==> config.mk <==
export PLATFORM = ihp-sg13g2
export DESIGN_NAME = rx_depckg
export DESIGN_NICKNAME = d
export VERILOG_FILES = /design/src/rtl/rx_depckg_pkg.sv /design/src/rtl/rx_byte_unpack.sv /design/src/rtl/rx_depckg.sv
export SDC_FILE = /design/constraint.sdc
export NUM_CORES = 1
export LEC_CHECK = 0
export CELL_PAD_IN_SITES_DETAIL_PLACEMENT = 2
export CELL_PAD_IN_SITES_GLOBAL_PLACEMENT = 2
export CORE_ASPECT_RATIO = 0.9
export CORE_MARGIN = 35
export CORE_UTILIZATION = 42
export DETAILED_ROUTE_END_ITERATION = 6
export DONT_BUFFER_PORTS = 1
export HOLD_SLACK_MARGIN = 0.1
export PLACE_DENSITY = 0.89
export SLEW_MARGIN = 10
export SYNTH_ARGS = -nofsm -noshare
export SYNTH_HDL_FRONTEND = slang
export SYNTH_SLANG_ARGS = --single-unit
==> constraint.sdc <==
create_clock -name clk -period 3.36 [get_ports clk]
set_clock_uncertainty 0.1 [all_clocks]
set_input_delay 0.168 -clock clk [delete_from_list [all_inputs] [get_ports clk]]
set_output_delay 0.168 -clock clk [all_outputs]
set_load 0.05 [all_outputs]
==> src/rtl/rx_depckg_pkg.sv <==
// Purpose: shared constants, header/trailer field positions and FSM encoding for the receive depacketiser.
// Latency: n/a (definitions only).
// Backpressure: n/a; the link has no flow control.
package rx_depckg_pkg;

  localparam int WORD_W  = 24;
  localparam int DATA_W  = 8;
  localparam int LEN_MAX = 63;
  localparam int LEN_W   = $clog2(LEN_MAX + 1);

  localparam logic [DATA_W-1:0] SYNC_HDR = 8'hA5;
  localparam logic [DATA_W-1:0] SYNC_TRL = 8'h5A;

  // Field positions, shared by header and trailer words.
  localparam int SYNC_HI = 23;
  localparam int SYNC_LO = 16;
  localparam int CH_HI   = 15;
  localparam int CH_LO   = 14;
  localparam int LEN_HI  = 13;
  localparam int LEN_LO  = 8;
  localparam int SUM_HI  = 15;
  localparam int SUM_LO  = 8;
  localparam int SEQ_HI  = 7;
  localparam int SEQ_LO  = 0;

  typedef enum logic [1:0] {
    S_IDLE    = 2'd0,
    S_PAYLOAD = 2'd1,
    S_TRAILER = 2'd2
  } state_t;

  // One-hot FIFO strobe {ch3, ch2, ch1}; channel 0 selects nothing.
  function automatic logic [2:0] ch_strobe(input logic [1:0] ch);
    return {ch == 2'd3, ch == 2'd2, ch == 2'd1};
  endfunction

endpackage

==> src/rtl/rx_byte_unpack.sv <==
// Purpose: splits a payload word into three bytes on the selected channel strobe and keeps the running checksum.
// Latency: bytes appear 1, 2 and 3 cycles after load; data_out and strobes are registered.
// Backpressure: none; a new word or flush while unpacking drops the leftover bytes (their sum is kept).
// Ports: load/word/ch start a word; flush aborts unpacking; clr_sum zeroes the sum (with flush);
//        wr_en_ch1..3 + data_out drive the FIFOs; sum_final includes bytes not yet emitted; active = bytes pending.
module rx_byte_unpack
  import rx_depckg_pkg::*;
(
  input  logic              clk,
  input  logic              rst,
  input  logic              load,
  input  logic              flush,
  input  logic              clr_sum,
  input  logic [WORD_W-1:0] word,
  input  logic [1:0]        ch,
  output logic              wr_en_ch1,
  output logic              wr_en_ch2,
  output logic              wr_en_ch3,
  output logic [DATA_W-1:0] data_out,
  output logic [DATA_W-1:0] sum_final,
  output logic              active
);

  logic [WORD_W-1:0] sr;
  logic [1:0]        cnt;   // bytes of the current word not yet retired, incl. the one on data_out
  logic [1:0]        wch;
  logic [DATA_W-1:0] sum;   // sum of bytes already placed on data_out
  logic [2:0]        stb;

  // Bytes still waiting in the shift register are folded in so a trailer
  // arriving early compares against the whole word.
  always_comb begin
    sum_final = sum;
    if (cnt == 2'd3)
      sum_final = sum + sr[WORD_W-1 -: DATA_W] + sr[WORD_W-DATA_W-1 -: DATA_W];
    else if (cnt == 2'd2)
      sum_final = sum + sr[WORD_W-1 -: DATA_W];
  end

  assign active = (cnt != 2'd0);
  assign {wr_en_ch3, wr_en_ch2, wr_en_ch1} = stb;

  always_ff @(posedge clk or posedge rst) begin
    if (rst) begin
      sr       <= '0;
      cnt      <= 2'd0;
      wch      <= 2'd0;
      sum      <= '0;
      stb      <= 3'b000;
      data_out <= '0;
    end else if (load) begin
      // First byte goes out immediately; the remaining two shift up behind it.
      sr       <= {word[WORD_W-DATA_W-1:0], {DATA_W{1'b0}}};
      cnt      <= 2'd3;
      wch      <= ch;
      stb      <= ch_strobe(ch);
      data_out <= word[WORD_W-1 -: DATA_W];
      sum      <= sum_final + word[WORD_W-1 -: DATA_W];
    end else if (flush) begin
      cnt <= 2'd0;
      stb <= 3'b000;
      sum <= clr_sum ? '0 : sum_final;
    end else if (cnt > 2'd1) begin
      sr       <= {sr[WORD_W-DATA_W-1:0], {DATA_W{1'b0}}};
      cnt      <= cnt - 2'd1;
      stb      <= ch_strobe(wch);
      data_out <= sr[WORD_W-1 -: DATA_W];
      sum      <= sum + sr[WORD_W-1 -: DATA_W];
    end else if (cnt == 2'd1) begin
      cnt <= 2'd0;
      stb <= 3'b000;
    end
  end

endmodule

==> src/rtl/rx_depckg.sv <==
// Purpose: receive-side packet parser; checks sync, checksum and per-channel sequence, demuxes payload bytes.
// Latency: status pulses and first payload byte 1 cycle after rx_ena; bytes at +1/+2/+3.
// Backpressure: none; words closer than 3 cycles in payload raise ovr_err and drop leftover bytes.
// Ports: rx_data/rx_ena from the LVDS receiver; wr_en_ch1..3 + data_out to the receive FIFOs;
//        pkt_ok/pkt_err/hdr_err/seq_err/ovr_err one-cycle status pulses; busy = not IDLE.
module rx_depckg
  import rx_depckg_pkg::*;
(
  input  logic              clk,
  input  logic              rst,
  input  logic [WORD_W-1:0] rx_data,
  input  logic              rx_ena,
  output logic              wr_en_ch1,
  output logic              wr_en_ch2,
  output logic              wr_en_ch3,
  output logic [DATA_W-1:0] data_out,
  output logic              pkt_ok,
  output logic              pkt_err,
  output logic              hdr_err,
  output logic              seq_err,
  output logic              ovr_err,
  output logic              busy
);

  state_t            state, state_nxt;
  logic [1:0]        ch_q, ch_nxt;
  logic [LEN_W-1:0]  rem_q, rem_nxt;
  logic [DATA_W-1:0] exp_seq1, exp_seq2, exp_seq3, exp_cur;
  logic              pkt_ok_nxt, pkt_err_nxt, hdr_err_nxt, seq_err_nxt, ovr_err_nxt;
  logic              seq_wr, load, clr_sum, active;
  logic [DATA_W-1:0] sum_final;

  logic [DATA_W-1:0] f_sync, f_sum, f_seq;
  logic [1:0]        f_ch;
  logic [LEN_W-1:0]  f_len;

  assign f_sync = rx_data[SYNC_HI:SYNC_LO];
  assign f_ch   = rx_data[CH_HI:CH_LO];
  assign f_len  = rx_data[LEN_HI:LEN_LO];
  assign f_sum  = rx_data[SUM_HI:SUM_LO];
  assign f_seq  = rx_data[SEQ_HI:SEQ_LO];

  assign busy = (state != S_IDLE);

  always_comb begin
    case (ch_q)
      2'd1:    exp_cur = exp_seq1;
      2'd2:    exp_cur = exp_seq2;
      2'd3:    exp_cur = exp_seq3;
      default: exp_cur = '0;
    endcase
  end

  always_comb begin
    state_nxt   = state;
    ch_nxt      = ch_q;
    rem_nxt     = rem_q;
    pkt_ok_nxt  = 1'b0;
    pkt_err_nxt = 1'b0;
    hdr_err_nxt = 1'b0;
    seq_err_nxt = 1'b0;
    seq_wr      = 1'b0;
    load        = 1'b0;
    clr_sum     = 1'b0;
    ovr_err_nxt = rx_ena && active;
    if (rx_ena) begin
      case (state)
        S_IDLE: begin
          if (f_sync == SYNC_HDR && f_ch != 2'd0 && f_len != '0) begin
            ch_nxt    = f_ch;
            rem_nxt   = f_len;
            clr_sum   = 1'b1;
            state_nxt = S_PAYLOAD;
          end else begin
            hdr_err_nxt = 1'b1;
          end
        end
        S_PAYLOAD: begin
          load    = 1'b1;
          rem_nxt = rem_q - 1'b1;
          if (rem_q == 1) state_nxt = S_TRAILER;
        end
        S_TRAILER: begin
          if (f_sync == SYNC_TRL && f_sum == sum_final) begin
            pkt_ok_nxt  = 1'b1;
            seq_wr      = 1'b1;
            seq_err_nxt = (f_seq != exp_cur);
          end else begin
            pkt_err_nxt = 1'b1;
          end
          state_nxt = S_IDLE;
        end
        default: state_nxt = S_IDLE;
      endcase
    end
  end

  always_ff @(posedge clk or posedge rst) begin
    if (rst) begin
      state    <= S_IDLE;
      ch_q     <= 2'd0;
      rem_q    <= '0;
      exp_seq1 <= '0;
      exp_seq2 <= '0;
      exp_seq3 <= '0;
      pkt_ok   <= 1'b0;
      pkt_err  <= 1'b0;
      hdr_err  <= 1'b0;
      seq_err  <= 1'b0;
      ovr_err  <= 1'b0;
    end else begin
      state   <= state_nxt;
      ch_q    <= ch_nxt;
      rem_q   <= rem_nxt;
      pkt_ok  <= pkt_ok_nxt;
      pkt_err <= pkt_err_nxt;
      hdr_err <= hdr_err_nxt;
      seq_err <= seq_err_nxt;
      ovr_err <= ovr_err_nxt;
      // Resynchronise to the received sequence whether or not it matched.
      if (seq_wr) begin
        case (ch_q)
          2'd1:    exp_seq1 <= f_seq + 1'b1;
          2'd2:    exp_seq2 <= f_seq + 1'b1;
          2'd3:    exp_seq3 <= f_seq + 1'b1;
          default: ;
        endcase
      end
    end
  end

  rx_byte_unpack u_unpack (
    .clk       (clk),
    .rst       (rst),
    .load      (load),
    .flush     (rx_ena && !load),
    .clr_sum   (clr_sum),
    .word      (rx_data),
    .ch        (ch_nxt),
    .wr_en_ch1 (wr_en_ch1),
    .wr_en_ch2 (wr_en_ch2),
    .wr_en_ch3 (wr_en_ch3),
    .data_out  (data_out),
    .sum_final (sum_final),
    .active    (active)
  );

endmodule

==> ihp-sg13g2_excerpts/config.mk <==
# Excerpt of ihp-sg13g2/config.mk
# A value set with ?= is a default, which the design's own settings replace.
export DONT_USE_CELLS += \
sg13g2_lgcp_1 \
sg13g2_sighold \
sg13g2_slgcp_1 \
sg13g2_dfrbp_2
export CORE_MARGIN ?= 17.5
export PLACE_DENSITY ?= 0.65
export MIN_ROUTING_LAYER    ?= Metal2
export MAX_ROUTING_LAYER    ?= Metal5
==> ihp-sg13g2_excerpts/tech.lef <==
# Excerpt of ihp-sg13g2/lef/sg13g2_tech.lef
LAYER Metal2
  TYPE ROUTING ;
  DIRECTION VERTICAL ;
  PITCH 0.48 ;
  WIDTH 0.20 ;
END Metal2
LAYER Metal3
  TYPE ROUTING ;
  DIRECTION HORIZONTAL ;
  PITCH 0.42 ;
  WIDTH 0.20 ;
END Metal3
LAYER Metal4
  TYPE ROUTING ;
  DIRECTION VERTICAL ;
  PITCH 0.48 ;
  WIDTH 0.20 ;
END Metal4
LAYER Metal5
  TYPE ROUTING ;
  DIRECTION HORIZONTAL ;
  PITCH 0.42 ;
  WIDTH 0.20 ;
END Metal5
# Excerpt of ihp-sg13g2/lef/sg13g2_stdcell.lef
SITE CoreSite
  CLASS CORE ;
  SIZE 0.48 BY 3.78 ;
END CoreSite
==> ihp-sg13g2_excerpts/setRC.tcl <==
# Excerpt of ihp-sg13g2/setRC.tcl
# Resistance in kohm and capacitance in pF, per um of wire. Final timing uses extracted values instead.
set_layer_rc -layer Metal2 -resistance 2.53519E-03 -capacitance 1.69121E-04
set_layer_rc -layer Metal3 -resistance 1.54329E-03 -capacitance 1.82832E-04
set_layer_rc -layer Metal4 -resistance 6.31424E-04 -capacitance 1.66454E-04
set_layer_rc -layer Metal5 -resistance 6.84051E-04 -capacitance 8.57431E-05
set_wire_rc -signal -resistance 2.07259E-03 -capacitance 1.73072E-04
set_wire_rc -clock -resistance 2.48603E-03 -capacitance 1.44812E-04
==> ihp-sg13g2_excerpts/cells.lib <==
/* Parts of the Liberty data used for synthesis and timing (excerpt, values as in the source). It
   holds, for a selection of cell families, the type with the most total area after synthesis (run
   1). Some cells of the worst setup path after synthesis (run 1) are included. Delay tables are
   given for some arcs of that path. Everything else is left out. */
/* ihp-sg13g2/lib/sg13g2_stdcell_typ_1p20V_25C.lib */
library (sg13g2_stdcell_typ_1p20V_25C) {
  delay_model : table_lookup;
  capacitive_load_unit (1,pf);
  leakage_power_unit : "1pW";
  time_unit : "1ns";
  voltage_unit : "1V";
  nom_temperature : 25;
  nom_voltage : 1.2;
  operating_conditions (sg13g2_stdcell_typ_1p20V_25C) {
    process : 1;
    temperature : 25;
    voltage : 1.2;
  }
  lu_table_template (TIMING_DELAY_7x7ds1) {
    variable_1 : input_net_transition;
    variable_2 : total_output_net_capacitance;
  }
  cell (sg13g2_a21oi_1) {
    area : 9.072;
    cell_leakage_power : 114.477;
    pin (Y) {
      direction : "output";
      function : "!((A1*A2)+B1)";
    }
    pin (A1) {
      direction : "input";
      capacitance : 0.00301392;
      rise_capacitance : 0.00298592;
      fall_capacitance : 0.00304192;
    }
    pin (A2) {
      direction : "input";
      capacitance : 0.00304949;
      rise_capacitance : 0.00309582;
      fall_capacitance : 0.00300316;
    }
    pin (B1) {
      direction : "input";
      capacitance : 0.00287829;
      rise_capacitance : 0.0029488;
      fall_capacitance : 0.00280779;
    }
  }
  cell (sg13g2_buf_4) {
    area : 14.5152;
    pin (X) {
      direction : "output";
      function : "A";
      timing () {
        related_pin : "A";
        timing_sense : positive_unate;
        timing_type : combinational;
        cell_rise (TIMING_DELAY_7x7ds1) {
          index_1 ("0.0186, 0.0966, 0.174, 0.3294, 0.6408, 1.263, 2.5074");
          index_2 ("0.001, 0.0936, 0.156, 0.2592, 0.432, 0.72, 1.2");
          values ( \
            "0.0708627, 0.146472, 0.190494, 0.262318, 0.382614, 0.582578, 0.915767", \
            "0.112562, 0.189354, 0.233147, 0.305124, 0.425221, 0.625319, 0.958699", \
            "0.142069, 0.221334, 0.264958, 0.336668, 0.456993, 0.657009, 0.989728", \
            "0.186016, 0.270647, 0.313167, 0.384914, 0.504516, 0.704125, 1.03711", \
            "0.250398, 0.343617, 0.387176, 0.458528, 0.576566, 0.774763, 1.10751", \
            "0.343592, 0.452729, 0.497676, 0.567669, 0.685707, 0.882699, 1.21466", \
            "0.476174, 0.609273, 0.659483, 0.731131, 0.84833, 1.04444, 1.3752" \
          );
        }
      }
    }
    pin (A) {
      direction : "input";
      capacitance : 0.00370215;
      rise_capacitance : 0.0038592;
      fall_capacitance : 0.00354511;
    }
  }
  cell (sg13g2_dfrbpq_1) {
    area : 48.9888;
    cell_leakage_power : 510.516;
    pin (Q) {
      direction : "output";
      function : "IQ";
    }
    pin (CLK) {
      direction : "input";
      capacitance : 0.00276968;
      rise_capacitance : 0.00296935;
      fall_capacitance : 0.00253673;
    }
    pin (D) {
      direction : "input";
      capacitance : 0.00141962;
      rise_capacitance : 0.00140953;
      fall_capacitance : 0.00142972;
    }
    pin (RESET_B) {
      direction : "input";
      capacitance : 0.00508666;
      rise_capacitance : 0.00509659;
      fall_capacitance : 0.00507838;
    }
    ff (IQ,IQN) {
      clear : "RESET_B'";
      clocked_on : "CLK";
      next_state : "D";
    }
  }
  cell (sg13g2_mux2_1) {
    area : 18.144;
    cell_leakage_power : 246.339;
    pin (X) {
      direction : "output";
      function : "(!S*A0)+(S*A1)";
    }
    pin (A0) {
      direction : "input";
      capacitance : 0.00278055;
      rise_capacitance : 0.00282301;
      fall_capacitance : 0.00273808;
    }
    pin (A1) {
      direction : "input";
      capacitance : 0.00288461;
      rise_capacitance : 0.0029269;
      fall_capacitance : 0.00284232;
    }
    pin (S) {
      direction : "input";
      capacitance : 0.00505031;
      rise_capacitance : 0.00509659;
      fall_capacitance : 0.00500403;
    }
  }
  cell (sg13g2_nor4_2) {
    area : 21.7728;
    pin (Y) {
      direction : "output";
      function : "!(A+B+C+D)";
      timing () {
        related_pin : "D";
        timing_sense : negative_unate;
        timing_type : combinational;
        cell_rise (TIMING_DELAY_7x7ds1) {
          index_1 ("0.0186, 0.0966, 0.174, 0.3294, 0.6408, 1.263, 2.5074");
          index_2 ("0.001, 0.0468, 0.078, 0.1296, 0.216, 0.36, 0.6");
          values ( \
            "0.0622659, 0.339914, 0.524625, 0.829638, 1.33947, 2.18925, 3.60652", \
            "0.0865372, 0.365531, 0.550956, 0.856861, 1.36738, 2.21835, 3.6346", \
            "0.10441, 0.392836, 0.578081, 0.88404, 1.39485, 2.24543, 3.66182", \
            "0.129409, 0.45039, 0.636735, 0.941819, 1.453, 2.30386, 3.72115", \
            "0.166101, 0.55329, 0.753328, 1.06395, 1.57442, 2.42375, 3.84058", \
            "0.220015, 0.705173, 0.942359, 1.28658, 1.81679, 2.66525, 4.07752", \
            "0.301002, 0.919793, 1.21571, 1.63282, 2.23821, 3.14494, 4.57077" \
          );
        }
      }
    }
    pin (A) {
      direction : "input";
      capacitance : 0.00575888;
      rise_capacitance : 0.00569235;
      fall_capacitance : 0.0058254;
    }
    pin (B) {
      direction : "input";
      capacitance : 0.00571716;
      rise_capacitance : 0.00569981;
      fall_capacitance : 0.0057345;
    }
    pin (C) {
      direction : "input";
      capacitance : 0.00567206;
      rise_capacitance : 0.00570015;
      fall_capacitance : 0.00564397;
    }
    pin (D) {
      direction : "input";
      capacitance : 0.00553397;
      rise_capacitance : 0.00571868;
      fall_capacitance : 0.00534926;
    }
  }
}
== Yosys cells after proc, flatten, opt, wreduce, memory -nomap -nowiden ==
Cells that the tools add are included.

* Flip-flop bits (word level): 86
* Input bits: 27
* Output and inout port bits: 17

* Add/subtract/negate cells: 6
* Magnitude comparators: 1
* Equality and inequality tests: 22
* Muxes and demuxes: 46
* Reductions and logical operators: 21

{| class="wikitable"
|+ Operators with widths
! cell !! number
|-
| 24-bit 2-to-1 mux || 3
|-
| 8-bit 2-to-1 mux || 9
|-
| 8-bit adder || 3
|-
| 8-bit one-hot mux with 3 select lines || 1
|-
| 2-bit == test (second input constant) || 9
|-
| 2-bit 2-to-1 mux || 9
|-
| 1-bit 2-to-1 mux || 17
|-
| 3-bit 2-to-1 mux || 4
|-
| 6-bit one-hot mux with 2 select lines || 1
|-
| 2-bit by 1-bit == test with 1-bit output (second input constant) || 5
|-
| 2-bit nonzero test || 5
|-
| 8-bit by 1-bit adder with 8-bit output (second input constant) || 1
|-
| 8-bit by 7-bit == test with 1-bit output (second input constant) || 1
|-
| 8-bit == test || 1
|-
| 8-bit == test (second input constant) || 1
|-
| 8-bit != test || 1
|-
| 2-bit AND reduction || 4
|-
| 6-bit by 1-bit == test with 1-bit output (second input constant) || 1
|-
| 6-bit 2-to-1 mux || 1
|-
| 2-bit != test (second input constant) || 3
|-
| 3-bit AND reduction || 2
|-
| 6-bit nonzero test || 1
|-
| 6-bit by 1-bit subtractor with 6-bit output (second input constant) || 1
|-
| 1-bit logical AND || 5
|-
| other kinds (7) || 7
|}

== Depth between registers and ports, before layout ==
Gate-level depths: netlist (run 1).

* Word-level depth: 9
* Depth in mapped cells: 19

== Cells and area by module ==
From an unflattened synthesis (run 1), not the netlist that was laid out.

* Cell total of the unflattened synthesis: 660
* Area, all modules: 10,154.3 um2

{| class="wikitable"
|+ Modules (own cells, without submodules)
! module !! instances !! cells an instance !! area an instance (um2)
|-
| rx_byte_unpack || 1 || 438 || 6,061.4
|-
| rx_depckg || 1 || 222 || 4,092.9
|}

== Worst setup path after synthesis (run 1) ==
OpenSTA, ideal clock, no wires.

* Kind: register to register
* Start: register u_unpack.sr[16]
* End: register exp_seq1[0]
* Setup time: 118 ps
* Arrival time: 2,299 ps
* Required time: 3,142 ps
* Slack: 843 ps
* Cell stages (with the launch flop): 19
* Path buffers: 5
* Period minus slack after synthesis: 2,517 ps
* Cells stage by stage: dfrbpq_1 buf_8 buf_8 nand3_1 and2_1 a22oi_1 buf_4 a21oi_2 o21ai_1 a22oi_1 nor4_2 mux4_1 and2_2 buf_8 xnor2_1 nand3b_1 or4_1 buf_4 mux2_1

* Word-level cells in the longest chain between the ends: 9

{| class="wikitable"
|+ RTL lines
! item !! RTL line !! text
|-
| start, declared || rx_byte_unpack.sv:24 || <nowiki>logic [WORD_W-1:0] sr;</nowiki>
|-
| start signal, assigned || rx_byte_unpack.sv:53 || <nowiki>sr <= {word[WORD_W-DATA_W-1:0], {DATA_W{1'b0}}};</nowiki>
|-
| start signal, assigned || rx_byte_unpack.sv:64 || <nowiki>sr <= {sr[WORD_W-DATA_W-1:0], {DATA_W{1'b0}}};</nowiki>
|-
| 8-bit adder (*) || rx_byte_unpack.sv:35, rx_byte_unpack.sv:37 ||
|-
| 8-bit adder or 8-bit 2-to-1 mux (tied branches) || rx_byte_unpack.sv:35, rx_byte_unpack.sv:36 ||
|-
| 8-bit 2-to-1 mux (*) || rx_byte_unpack.sv:34 || <nowiki>if (cnt == 2'd3)</nowiki>
|-
| 8-bit == test (*) || rx_depckg.sv:84 || <nowiki>if (f_sync == SYNC_TRL && f_sum == sum_final) begin</nowiki>
|-
| 1-bit logical AND (*) || rx_depckg.sv:84 ||
|-
| 1-bit 2-to-1 mux (*) || rx_depckg.sv:84 ||
|-
| 1-bit 2-to-1 mux (*) || rx_depckg.sv:67 || <nowiki>case (state)</nowiki>
|-
| 1-bit 2-to-1 mux (*) || rx_depckg.sv:66 || <nowiki>if (rx_ena) begin</nowiki>
|-
| 2-bit AND reduction (no line) (*) || -- ||
|-
| end signal, assigned || rx_depckg.sv:123 || <nowiki>2'd1: exp_seq1 <= f_seq + 1'b1;</nowiki>
|-
| end, declared || rx_depckg.sv:28 || <nowiki>logic [DATA_W-1:0] exp_seq1, exp_seq2, exp_seq3, exp_cur;</nowiki>
|}

Every way passes the cells marked *; elsewhere a longest branch is shown, timed or not.
A chain may end at the register's enable or synchronous reset.

== Worst setup path after layout (run 1) ==
* Start: register u_unpack.sr[16]
* End: register exp_seq3[1]

* Word-level cells in the longest chain between the ends: 9

{| class="wikitable"
|+ RTL lines
! item !! RTL line !! text
|-
| 8-bit adder (*) || rx_byte_unpack.sv:35, rx_byte_unpack.sv:37 ||
|-
| 8-bit adder or 8-bit 2-to-1 mux (tied branches) || rx_byte_unpack.sv:35, rx_byte_unpack.sv:36 ||
|-
| 8-bit 2-to-1 mux (*) || rx_byte_unpack.sv:34 ||
|-
| 8-bit == test (*) || rx_depckg.sv:84 ||
|-
| 1-bit logical AND (*) || rx_depckg.sv:84 ||
|-
| 1-bit 2-to-1 mux (*) || rx_depckg.sv:84 ||
|-
| 1-bit 2-to-1 mux (*) || rx_depckg.sv:67 ||
|-
| 1-bit 2-to-1 mux (*) || rx_depckg.sv:66 ||
|-
| 2-bit AND reduction (no line) (*) || -- ||
|-
| end signal, assigned || rx_depckg.sv:125 || <nowiki>2'd3: exp_seq3 <= f_seq + 1'b1;</nowiki>
|-
| end, declared || rx_depckg.sv:28 ||
|}

Marked as above.

== Cells and area after synthesis (run 1), for the excerpt's cell types ==
{| class="wikitable"
|+ Instances and area
! library cell !! number !! total area (um2)
|-
| dfrbpq_1 || 78 || 3,821.1
|-
| mux2_1 || 54 || 979.8
|-
| a21oi_1 || 63 || 571.5
|-
| buf_4 || 10 || 145.2
|-
| nor4_2 || 1 || 21.8
|-
| other types (31) || 597 || 5,855.4
|-
| total || 803 || 11,394.8
|}

== Slew, load and delay along the worst setup path after synthesis (run 1) ==
OpenSTA, ideal clock, no wires.

* Kind: register to register
* Launch clock arrival: 0.0000 ns

{| class="wikitable"
|+ Arcs
! library cell !! arc !! transitions !! input slew (ns) !! load capacitance (pF) !! arc delay (ns) !! output arrival (ns)
|-
| dfrbpq_1 || CLK to Q || rise to rise || 0.0000 || 0.0087 || 0.1698 || 0.1698
|-
| buf_8 || A to X || rise to rise || 0.0467 || 0.0245 || 0.0788 || 0.2485
|-
| buf_8 || A to X || rise to rise || 0.0270 || 0.0327 || 0.0724 || 0.3209
|-
| nand3_1 || C to Y || rise to fall || 0.0300 || 0.0080 || 0.1037 || 0.4246
|-
| and2_1 || A to X || fall to fall || 0.0917 || 0.0091 || 0.1085 || 0.5332
|-
| a22oi_1 || A1 to Y || fall to rise || 0.0401 || 0.0039 || 0.0788 || 0.6119
|-
| buf_4 || A to X || rise to rise || 0.0870 || 0.0216 || 0.1244 || 0.7364
|-
| a21oi_2 || A2 to Y || rise to fall || 0.0411 || 0.0095 || 0.0673 || 0.8036
|-
| o21ai_1 || A2 to Y || fall to rise || 0.0686 || 0.0124 || 0.1597 || 0.9633
|-
| a22oi_1 || A2 to Y || rise to fall || 0.1604 || 0.0054 || 0.1173 || 1.0806
|-
| nor4_2 || D to Y || fall to rise || 0.0772 || 0.0098 || 0.1342 || 1.2148
|-
| mux4_1 || S0 to X || rise to fall || 0.1480 || 0.0025 || 0.2566 || 1.4714
|-
| and2_2 || B to X || fall to fall || 0.0382 || 0.0084 || 0.0950 || 1.5664
|-
| buf_8 || A to X || fall to fall || 0.0296 || 0.0158 || 0.0735 || 1.6399
|-
| xnor2_1 || B to Y || fall to fall || 0.0219 || 0.0044 || 0.0871 || 1.7270
|-
| nand3b_1 || A_N to Y || fall to fall || 0.0476 || 0.0073 || 0.1269 || 1.8539
|-
| or4_1 || B to X || fall to fall || 0.0902 || 0.0036 || 0.2156 || 2.0695
|-
| buf_4 || A to X || fall to fall || 0.0439 || 0.0400 || 0.1018 || 2.1712
|-
| mux2_1 || S to X || fall to rise || 0.0454 || 0.0014 || 0.1283 || 2.2995
|}

* Arrival time: 2.2995 ns
* Required time: 3.1422 ns
* Slack: 0.8427 ns

==> reports/metrics.csv, run 1 <==
metric;value;unit
status;finished, violations left;
failing checks;fanout limit, setup timing;
crit start category;flip-flop;
crit share post-route;103;%
Distinct cells, synth;36;
Crit. End Element;flip-flop;
Max Cap Viol;0;
Post-Synthesis Cells;803;
Arrival @ worst endpoint;3.55;ns
die area;55100;um^2
initial core utilization;43.5;%
WL Metal2;20.4;mm
Routed Antenna Nets;0;
largest cells by area after synthesis;dfrbpq_1 (34%), mux2_1 (8.6%), a21oi_1 (5.0%);
final setup violating endpoints;28;
grt total ovfl;0;
PwrDens;389;nW/um^2
Num CTS Buffers;17;
Hold/Removal Path Class;in -> reg;
cell with the most instances after synthesis;dfrbpq_1;
Pre-antenna DRT Iters;5;
Util after Layout;47.8;%
Clock Tree Root;buf_8;
Final Hold Viols;0;
fmax;288;MHz
Nets;887;
total routed wirelength;42.1;mm
Syn Area/Cell;14.2;um^2
Tap Count;0;
clock latency at the later pin of the worst-skew pair;0.30;ns
critical-path maximum fanout;8;
Metal3 routed WL;16.8;mm
area of the multi-input gates;6490;um^2
sequential share of the synthesized area;33.5;%
Tot GR Track Use;8.86;%
final hold slack;0.102;ns
first-pass GRT wire length;54.8;mm
Buffers on Ports;0;
CTS max path bufs;2;
# clock sinks;78;
clk slew on worst S/H paths;0.03;ns
synth cell count leaders;dfrbpq_1 (78), nor2_1 (67), nand2_1 (64);
CTS tree;done;
DRC viols;0;
area occupied by registers;3820;um^2
largest net degree at the start of global routing;44;
Die W;244;um
Period minus WS final;3.47;ns
initial drt markers;813;
initial antenna violation count;0;
DP HPWL;25.0;mm
Max Slew Vio Count;0;
io pins;44;
Placeable Area;26200;um^2
Setup CP Type;reg -> reg;
max-fanout violation count;1;
share of layout cells above drive strength 1;5.00;%
mapped cell area;11400;um^2
Slew @ Worst Pin;0.589;ns
Mapped Nets;830;
Die H;226;um
GPL Wtd Cong;0.516;
Seq cells post-synth;78;
Yosys top cell by area;dfrbpq_1;
leakage power;918;nW
H-tree Lvls;4;
setup TNS;-1.98;ns
Area Overhead vs Synth;9.81;%
Metal4 wire length;4.84;mm
ys flop type;dfrbpq_1;
final worst slack;-0.114;ns
Ys Warns;1;
Peak VDD IR;8840;uV
via count;7171;
FILL cells;1682;
per-cell routed wire length;48.8;um
Yosys top cell area share;33.5;%
max_slew headroom;76.5;%
# rows;40;
Worst EP required;3.44;ns
vias in the first global route;6649;
vias per std cell;8.32;
-- per-layer routing --
metal	global-route usage [%]	part of all wire [%]
Metal5	0	0.14
Metal4	0.777	11
Metal3	12.9	40
Metal2	22.8	49
-- area by class of cell --
cell class / instances / share of cell area [%]
Antenna cell: 2 / 0.0870
Clock buffer: 17 / 5.99
Clock inverter: 2 / 0.0870
Inverter: 44 / 1.91
Multi-Input combinational cell: 602 / 51.9
Sequential cell: 78 / 30.5
Timing Repair Buffer: 117 / 9.50
-- critical path: stages (launching register included) --
cell	delay [ns]
dfrbpq_1	0.27
buf_2	0.19
a22oi_1	0.16
o21ai_1	0.27
buf_2	0.17
a22oi_1	0.09
o21ai_1	0.21
a21o_2	0.20
nand4_1	0.21
and4_1	0.18
a221oi_1	0.11
buf_2	0.15
xnor2_1	0.13
nor3_1	0.16
nand2_1	0.17
or4_2	0.31
buf_8	0.11
mux2_1	0.16
-- placed cells by master, fill, tap and decap left out, types with 3 or more instances in the layout --
cell type,instances
or2_1,6
dfrbpq_1,78
or3_1,6
a221oi_1,17
xor2_1,18
o21ai_1,60
buf_1,75
or4_2,3
and4_1,4
buf_8,3
a21oi_2,4
nor2b_1,11
dlygate4sd3_1,30
nor4_1,11
buf_2,7
inv_1,46
nand4_1,17
a21o_1,19
nand2_1,64
nand2b_1,8
nand3b_1,6
and2_1,20
mux2_1,54
xnor2_1,35
nor3_1,18
a22oi_1,39
and3_1,6
nand3_1,36
nor2_1,67
buf_16,16
buf_4,3
a21oi_1,63
-- final timing paths --
check / from / slack [ns] / endpoint / cells past startpoint
worst max-delay path: u_unpack.sr[16] / -0.11 / exp_seq3[1] / 17
worst min-delay path: rx_data[23] / 0.10 / hdr_err / 3
worst max register to register: u_unpack.sr[16] / -0.11 / exp_seq3[1] / 17
worst min register to register: exp_seq2[2] / 0.23 / exp_seq2[2] / 1
max in group asynchronous: rst / 1.86 / u_unpack.data_out[2] / 5
min in group asynchronous: rst / 0.48 / exp_seq3[7] / 2
-- power breakdown --
part	internal (W)	switching (W)	total, W
combinational	0.000728	0.00128	0.00201
clock	0.000715	0.000341	0.00106
sequential	0.00152	0.000290	0.00181
total	0.00296	0.00191	0.00487
-- registers in the layout, summed over array words and instances, names as in the netlist --
register and flops:
pkt_err 1, hdr_err 1, u_unpack.data_out 8, u_unpack.sum 8, u_unpack.stb 3, exp_seq1 8
state 2, u_unpack.wch 2, exp_seq2 8, ovr_err 1, rem_q 6, u_unpack.sr 16
u_unpack.cnt 2, seq_err 1, ch_q 2, pkt_ok 1, exp_seq3 8
-- timing repair --
item                                   in CTS  in global routing
endpoints found under the hold margin      75                  0
hold buffers                               30                  0
pin swaps                                   1                  9
setup endpoints to repair                  24                 29
gates resized for setup                     0                  5
setup buffers                               2                 23
-- per-stage QoR --
step	std cells	setup WS [ns]	cell area [um^2]	power, W
after floorplan	803	0.843	11400	0.00317
after global placement	779	0.333	10900	0.00330
after detailed placement	779	0.0675	10900	0.00343
after CTS	830	0.00668	12200	0.00457
after global routing	860	-0.256	12500	0.00504
final	862	-0.114	12500	0.00487
-- cells by family (layout without fill, tap and decap cells) --
| logic type | Yosys count | in the layout | synth area share, % |
|---|---|---|---|
| other | 0 | 2 | 0 |
| AOI/OAI and AO/OA | 203 | 203 | 18.4 |
| and+or+nand+nor | 291 | 291 | 22.8 |
| muxes | 55 | 55 | 8.93 |
| DFF | 78 | 78 | 33.5 |
| buffers and inverters | 123 | 180 | 9.54 |
| xor gates and xnor gates | 53 | 53 | 6.75 |
Note: power is estimated with default switching activity, not from simulation.
==> inputs of run 2 (changes only) <==
--- a/config.mk
+++ b/config.mk
@@ -9,11 +9,11 @@
 export CELL_PAD_IN_SITES_GLOBAL_PLACEMENT = 2
 export CORE_ASPECT_RATIO = 0.9
 export CORE_MARGIN = 35
-export CORE_UTILIZATION = 42
+export CORE_UTILIZATION = 35
 export DETAILED_ROUTE_END_ITERATION = 6
 export DONT_BUFFER_PORTS = 1
 export HOLD_SLACK_MARGIN = 0.1
-export PLACE_DENSITY = 0.89
+export PLACE_DENSITY = 0.77
 export SLEW_MARGIN = 10
 export SYNTH_ARGS = -nofsm -noshare
 export SYNTH_HDL_FRONTEND = slang
==> run 2 against run 1 <==
  * The flow finishes with violations (fanout limit)
  * Critical path type unchanged
  * First-iteration DRC count shrank 60%
  * Highest routed layer unchanged
  * Clock-buffer cell count is the same
  * Core utilization shrank 8.7 points
  * Via count shrank 14%
  * Sequential cell count is the same
  * Sequential power is essentially flat
  * Die area grew 14%
  * Global-route usage shrank 2.1 points
  * Combinational power shrank 12%
  * Design area shrank 1.4%
  * Routed wire length shrank 22%
==> reports/metrics.csv, run 2 (synthesized netlist as in run 1, its figures left out) <==
metric;value;unit
critical hold path startpoint;rx_data[5];
max-fanout violation count;1;
Worst EP required;3.44;ns
Peak VDD IR;15500;uV
Worst Path Buf+Inv;1;
# clock sinks;78;
commonest non-fill, non-tap cells in the layout;dfrbpq_1 (78), buf_1 (69), nor2_1 (67);
DRC viols;0;
fmax;316;MHz
critical-path maximum fanout;8;
area of the multi-input gates;6490;um^2
area occupied by registers;3820;um^2
Antenna diodes;0;
Die H;241;um
crit start category;flip-flop;
CTS tree;done;
Arrival @ worst endpoint;3.24;ns
Num CTS Buffers;17;
Pre-antenna DRT Iters;4;
setup TNS;0;ns
DP HPWL;24.5;mm
total power;0.00459;W
per-cell routed wire length;39.0;um
clk slew on worst S/H paths;0.03;ns
final setup violating endpoints;0;
Die W;260;um
final hold slack;0.118;ns
max FFs per register;16;
Placeable Area;31600;um^2
status;finished, violations left;
FF-to-FF setup slack;0.20;ns
die area;62800;um^2
Nets;872;
capturing point of the worst reg2reg path;exp_seq1[7];
Finished Cell Area;12300;um^2
vias per std cell;7.28;
cells on worst reg2reg path;14;
CP max stage cell;or4_1;
Area Overhead vs Synth;8.25;%
Routed Antenna Nets;0;
largest net degree at the start of global routing;43;
FILL cells;2168;
Critical path origin;u_unpack.sum[1];
H-tree Lvls;4;
# rows;44;
placed cell area;11000;um^2
max_slew headroom;78.7;%
io pins;44;
Max Cap Viol;0;
PwrDens;372;nW/um^2
via count;6151;
grt total ovfl;0;
first-pass GRT wire length;48.8;mm
Crit. End Element;flip-flop;
worst path cell trace;buf_1 > a22oi_1 > o21ai_1 > a22oi_1 > o21ai_1 > a21o_2 > nor3_1 > nor4_2 > mux4_1 > and2_2 > xnor2_1 > nand3b_1 > or4_1 > mux2_1;
Max Slew Vio Count;0;
Worst path depth;14;
failing checks;fanout limit;
initial drt markers;327;
crit share post-route;94.1;%
Final Hold Viols;0;
CTS max path bufs;2;
WL Metal2;17.2;mm
Metal3 routed WL;14.4;mm
Tap Count;0;
initial antenna violation count;0;
Reg with most FFs;u_unpack.sr;
GPL Wtd Cong;0.495;
Metal4 wire length;1.27;mm
Period minus WS final;3.16;ns
Slew @ Worst Pin;0.534;ns
commonest non-fill, non-tap cell in the layout;dfrbpq_1;
Top Family by Delay on Critical Path;compound AO/OA/AOI/OAI gates;
Buffers on Ports;0;
Tot GR Track Use;6.72;%
vias in the first global route;6402;
leakage power;1250;nW
r2r startpoint;u_unpack.sum[1];
initial core utilization;36.0;%
Max stage delay on crit path;0.39;ns
Hold/Removal Path Class;in -> reg;
Util after Layout;39.0;%
Setup CP Type;reg -> reg;
Clock Tree Root;buf_8;
Worst Setup EP;exp_seq1[7];
total routed wirelength;32.9;mm
clock latency at the later pin of the worst-skew pair;0.30;ns
share of layout cells above drive strength 1;3.91;%
-- run 2: cell types whose count changed in the layout (fill, tap and decap cells not counted) --
cell,delta
or4_1,+1
buf_8,-2
buf_1,-6
or4_2,-1
buf_4,-2
antennanp,-2
buf_2,-5
-- run 2: how the worst min path moves through the flow --
| stage | end | slack (ns) | depth (start not counted) |
|---|---|---|---|
| detailed placement | rem_q[0] | 0.19 | 2 |
| global route | exp_seq1[6] | 0.10 | 3 |
| global placement | rem_q[0] | 0.18 | 2 |
| finish | exp_seq1[6] | 0.12 | 3 |
| floorplan | rem_q[0] | 0.17 | 2 |
| CTS | u_unpack.sum[2] | 0.10 | 4 |
-- run 2: timing repair --
action / CTS / global route
hold endpoints to repair: 78 / 0
gates resized for setup: 0 / 2
setup endpoints to repair: 0 / 24
hold buffers: 30 / 0
setup buffers: 0 / 9
-- run 2: layout make-up --
cell class | count | share of cell area, %
clock buffers | 17 | 6.07
multi-input cells | 602 | 52.6
clock inverters | 2 | 0.0882
repair buffers | 102 | 8.30
inverters | 44 | 1.94
flip-flops and latches | 78 | 31.0
-- run 2: where the power goes --
part	internal [W]	switching (W)
logic	0.000677	0.00109
clock network	0.000714	0.000323
registers	0.00152	0.000268
total	0.00291	0.00168
-- run 2: worst min-delay path: cells and delay by family --
kind,cells,cell delay (ns)
AND/OR/NAND/NOR,1,0.03
XOR/XNOR,1,0.14
multiplexers,1,0.12
-- run 2: through the flow --
stage,setup WS [ns],std cells
final,0.198,845
after global routing,-0.0221,845
after CTS,0.138,829
after detailed placement,0.171,780
after global placement,0.324,780
after floorplan,0.843,803
-- run 2: per-layer routing --
layer   global-route usage (%)  vias up  part of all wire (%)
Metal5                       0        -                  0.11
Metal4                   0.136        5                   3.9
Metal3                    10.4      137                    44
Metal2                    17.0     3046                    52
Metal1                       -     2963                     -
==> inputs of run 3 (changes only) <==
--- a/config.mk
+++ b/config.mk
@@ -13,7 +13,7 @@
 export DETAILED_ROUTE_END_ITERATION = 6
 export DONT_BUFFER_PORTS = 1
 export HOLD_SLACK_MARGIN = 0.1
-export PLACE_DENSITY = 0.77
+export PLACE_DENSITY_LB_ADDON = 0.15
 export SLEW_MARGIN = 10
 export SYNTH_ARGS = -nofsm -noshare
 export SYNTH_HDL_FRONTEND = slang
==> run 3 against run 2 <==
  * The flow still finishes with violations (fanout limit)
  * Cell count rose by 2.5%
  * Combinational power rose by 2%
  * First-iteration DRC count fell by 14%
  * Clock-buffer cell count did not move
  * Register-to-register slack got worse by 0.05 ns
  * Die area did not move
  * Sequential power barely moved
  * Routed wire length rose by 4.2%
  * Worst hold slack got worse by 0.013 ns
  * Core utilization rose by 0.52 points
  * Sequential share of layout area fell by 0.41 points
  * Fmax fell by 1.6%
  * Critical path type unchanged
==> reports/metrics.csv, run 3 (synthesized netlist as in run 1, its figures left out) <==
metric;value;unit
status;finished, violations left;
failing checks;fanout limit;
Die H;241;um
final hold slack;0.104;ns
Placeable Area;31600;um^2
Setup CP Type;reg -> reg;
commonest non-fill, non-tap cells in the layout;dfrbpq_1 (78), buf_1 (77), nor2_1 (67);
max FFs per register;16;
Peak VDD IR;20300;uV
vias per std cell;6.97;
area occupied by registers;3820;um^2
PwrDens;371;nW/um^2
Buffers on Ports;0;
highest metal used;Metal5;
final setup violating endpoints;0;
Arrival @ worst endpoint;3.29;ns
largest net degree at the start of global routing;41;
Max stage delay on crit path;0.40;ns
io pins;44;
grt total ovfl;0;
Crit. End Element;flip-flop;
commonest non-fill, non-tap cell in the layout;dfrbpq_1;
Num CTS Buffers;17;
initial drt markers;282;
Hold/Removal Path Class;in -> reg;
# clock sinks;78;
clk slew on worst S/H paths;0.03;ns
crit start category;flip-flop;
Max Cap Viol;0;
max-fanout violation count;1;
clock latency at the later pin of the worst-skew pair;0.29;ns
leakage power;1230;nW
per-cell routed wire length;39.6;um
share of layout cells above drive strength 1;4.09;%
FILL cells;2178;
Final Hold Viols;0;
Area Overhead vs Synth;9.70;%
die area;62800;um^2
DP HPWL;25.6;mm
Worst EP required;3.43;ns
area of the multi-input gates;6490;um^2
Max Slew Vio Count;0;
CTS tree;done;
WL Metal2;17.9;mm
H-tree Lvls;4;
fmax;311;MHz
setup TNS;0;ns
Metal3 routed WL;15.8;mm
Pre-antenna DRT Iters;4;
# rows;44;
total routed wirelength;34.3;mm
GPL Wtd Cong;0.489;
worst path cell trace;buf_2 > a22oi_1 > o21ai_1 > buf_1 > nand4_1 > o21ai_1 > buf_2 > a21o_2 > nor3_1 > nor4_2 > mux4_1 > and2_2 > xnor2_1 > nand3b_1 > or4_2 > mux2_1;
Tot GR Track Use;6.98;%
Metal4 wire length;522;um
Period minus WS final;3.21;ns
Die W;260;um
Clock Tree Root;buf_8;
Reg with most FFs;u_unpack.sr;
Top Family by Delay on Critical Path;simple AND/OR/NAND/NOR gates;
DRC viols;0;
Tap Count;0;
initial antenna violation count;2;
CP max stage cell;or4_2;
Slew @ Worst Pin;0.522;ns
max_slew headroom;79.2;%
Routed Antenna Nets;0;
via count;6033;
crit share post-route;95.7;%
critical-path maximum fanout;8;
initial core utilization;36.0;%
Worst Path Buf+Inv;3;
vias in the first global route;6425;
first-pass GRT wire length;50.3;mm
CTS max path bufs;2;
Nets;883;
run 3: cell types whose count changed in the layout (fill, tap and decap cells not counted), sizes merged:
| cell | delta |
|---|---|
| antennanp | +10 |
| buf | +9 |
| dlygate4sd3 | +2 |
run 3: area by class of cell:
| type | instances | share of cell area (%) |
|---|---|---|
| Inverter | 44 | 1.92 |
| Multi-Input combinational cell | 602 | 51.9 |
| Clock buffer | 17 | 5.99 |
| Timing Repair Buffer | 113 | 9.06 |
| Sequential cell | 78 | 30.6 |
| Antenna cell | 10 | 0.435 |
| Clock inverter | 2 | 0.0871 |
run 3: worst reg2reg max path, stage delays in order (launching register included):
cell and delay [ns]:
dfrbpq_1 0.27, buf_2 0.15, a22oi_1 0.12, o21ai_1 0.27
buf_1 0.15, nand4_1 0.17, o21ai_1 0.08, buf_2 0.12
a21o_2 0.14, nor3_1 0.06, nor4_2 0.19, mux4_1 0.28
and2_2 0.13, xnor2_1 0.11, nand3b_1 0.19, or4_2 0.40
mux2_1 0.18
run 3: path summary, 6_finish.rpt:
path                                  from           to  slack (ns)  cells past startpoint
max                        u_unpack.sr[16]  exp_seq2[5]        0.15                     16
min                            rx_data[18]      hdr_err        0.10                      3
max reg2reg                u_unpack.sr[16]  exp_seq2[5]        0.15                     16
min reg2reg                    exp_seq1[6]  exp_seq1[6]        0.22                      1
max in group asynchronous              rst      seq_err        1.88                      6
min in group asynchronous              rst      hdr_err        0.39                      2
run 3: power breakdown:
group	switching (W)	internal [W]	total [W]
sequential	0.000273	0.00152	0.00179
clock	0.000325	0.000713	0.00104
combinational	0.00111	0.000704	0.00181
total	0.00170	0.00293	0.00464
run 3: layer usage:
layer	track usage (%)	up-vias
Metal5	0	-
Metal4	0	6
Metal3	11.7	80
Metal2	16.8	2953
Metal1	-	2994
run 3: timing repair:
action	in CTS	in global routing
setup buffers	0	15
gates resized for setup	0	3
hold buffers	32	0
setup endpoints to repair	0	25
endpoints found under the hold margin	75	0
run 3: through the flow:
step | utilization (%) | setup slack, ns | cells | cell area [um^2] | power [W]
after floorplan | - | 0.843 | 803 | 11400 | 0.00317
after global placement | 34.8 | 0.259 | 784 | 11000 | 0.00339
after detailed placement | 34.8 | 0.147 | 784 | 11000 | 0.00346
after CTS | 38.8 | 0.121 | 835 | 12300 | 0.00455
after global routing | 39.5 | -0.0675 | 866 | 12500 | 0.00489
final | 39.5 | 0.145 | 866 | 12500 | 0.00464
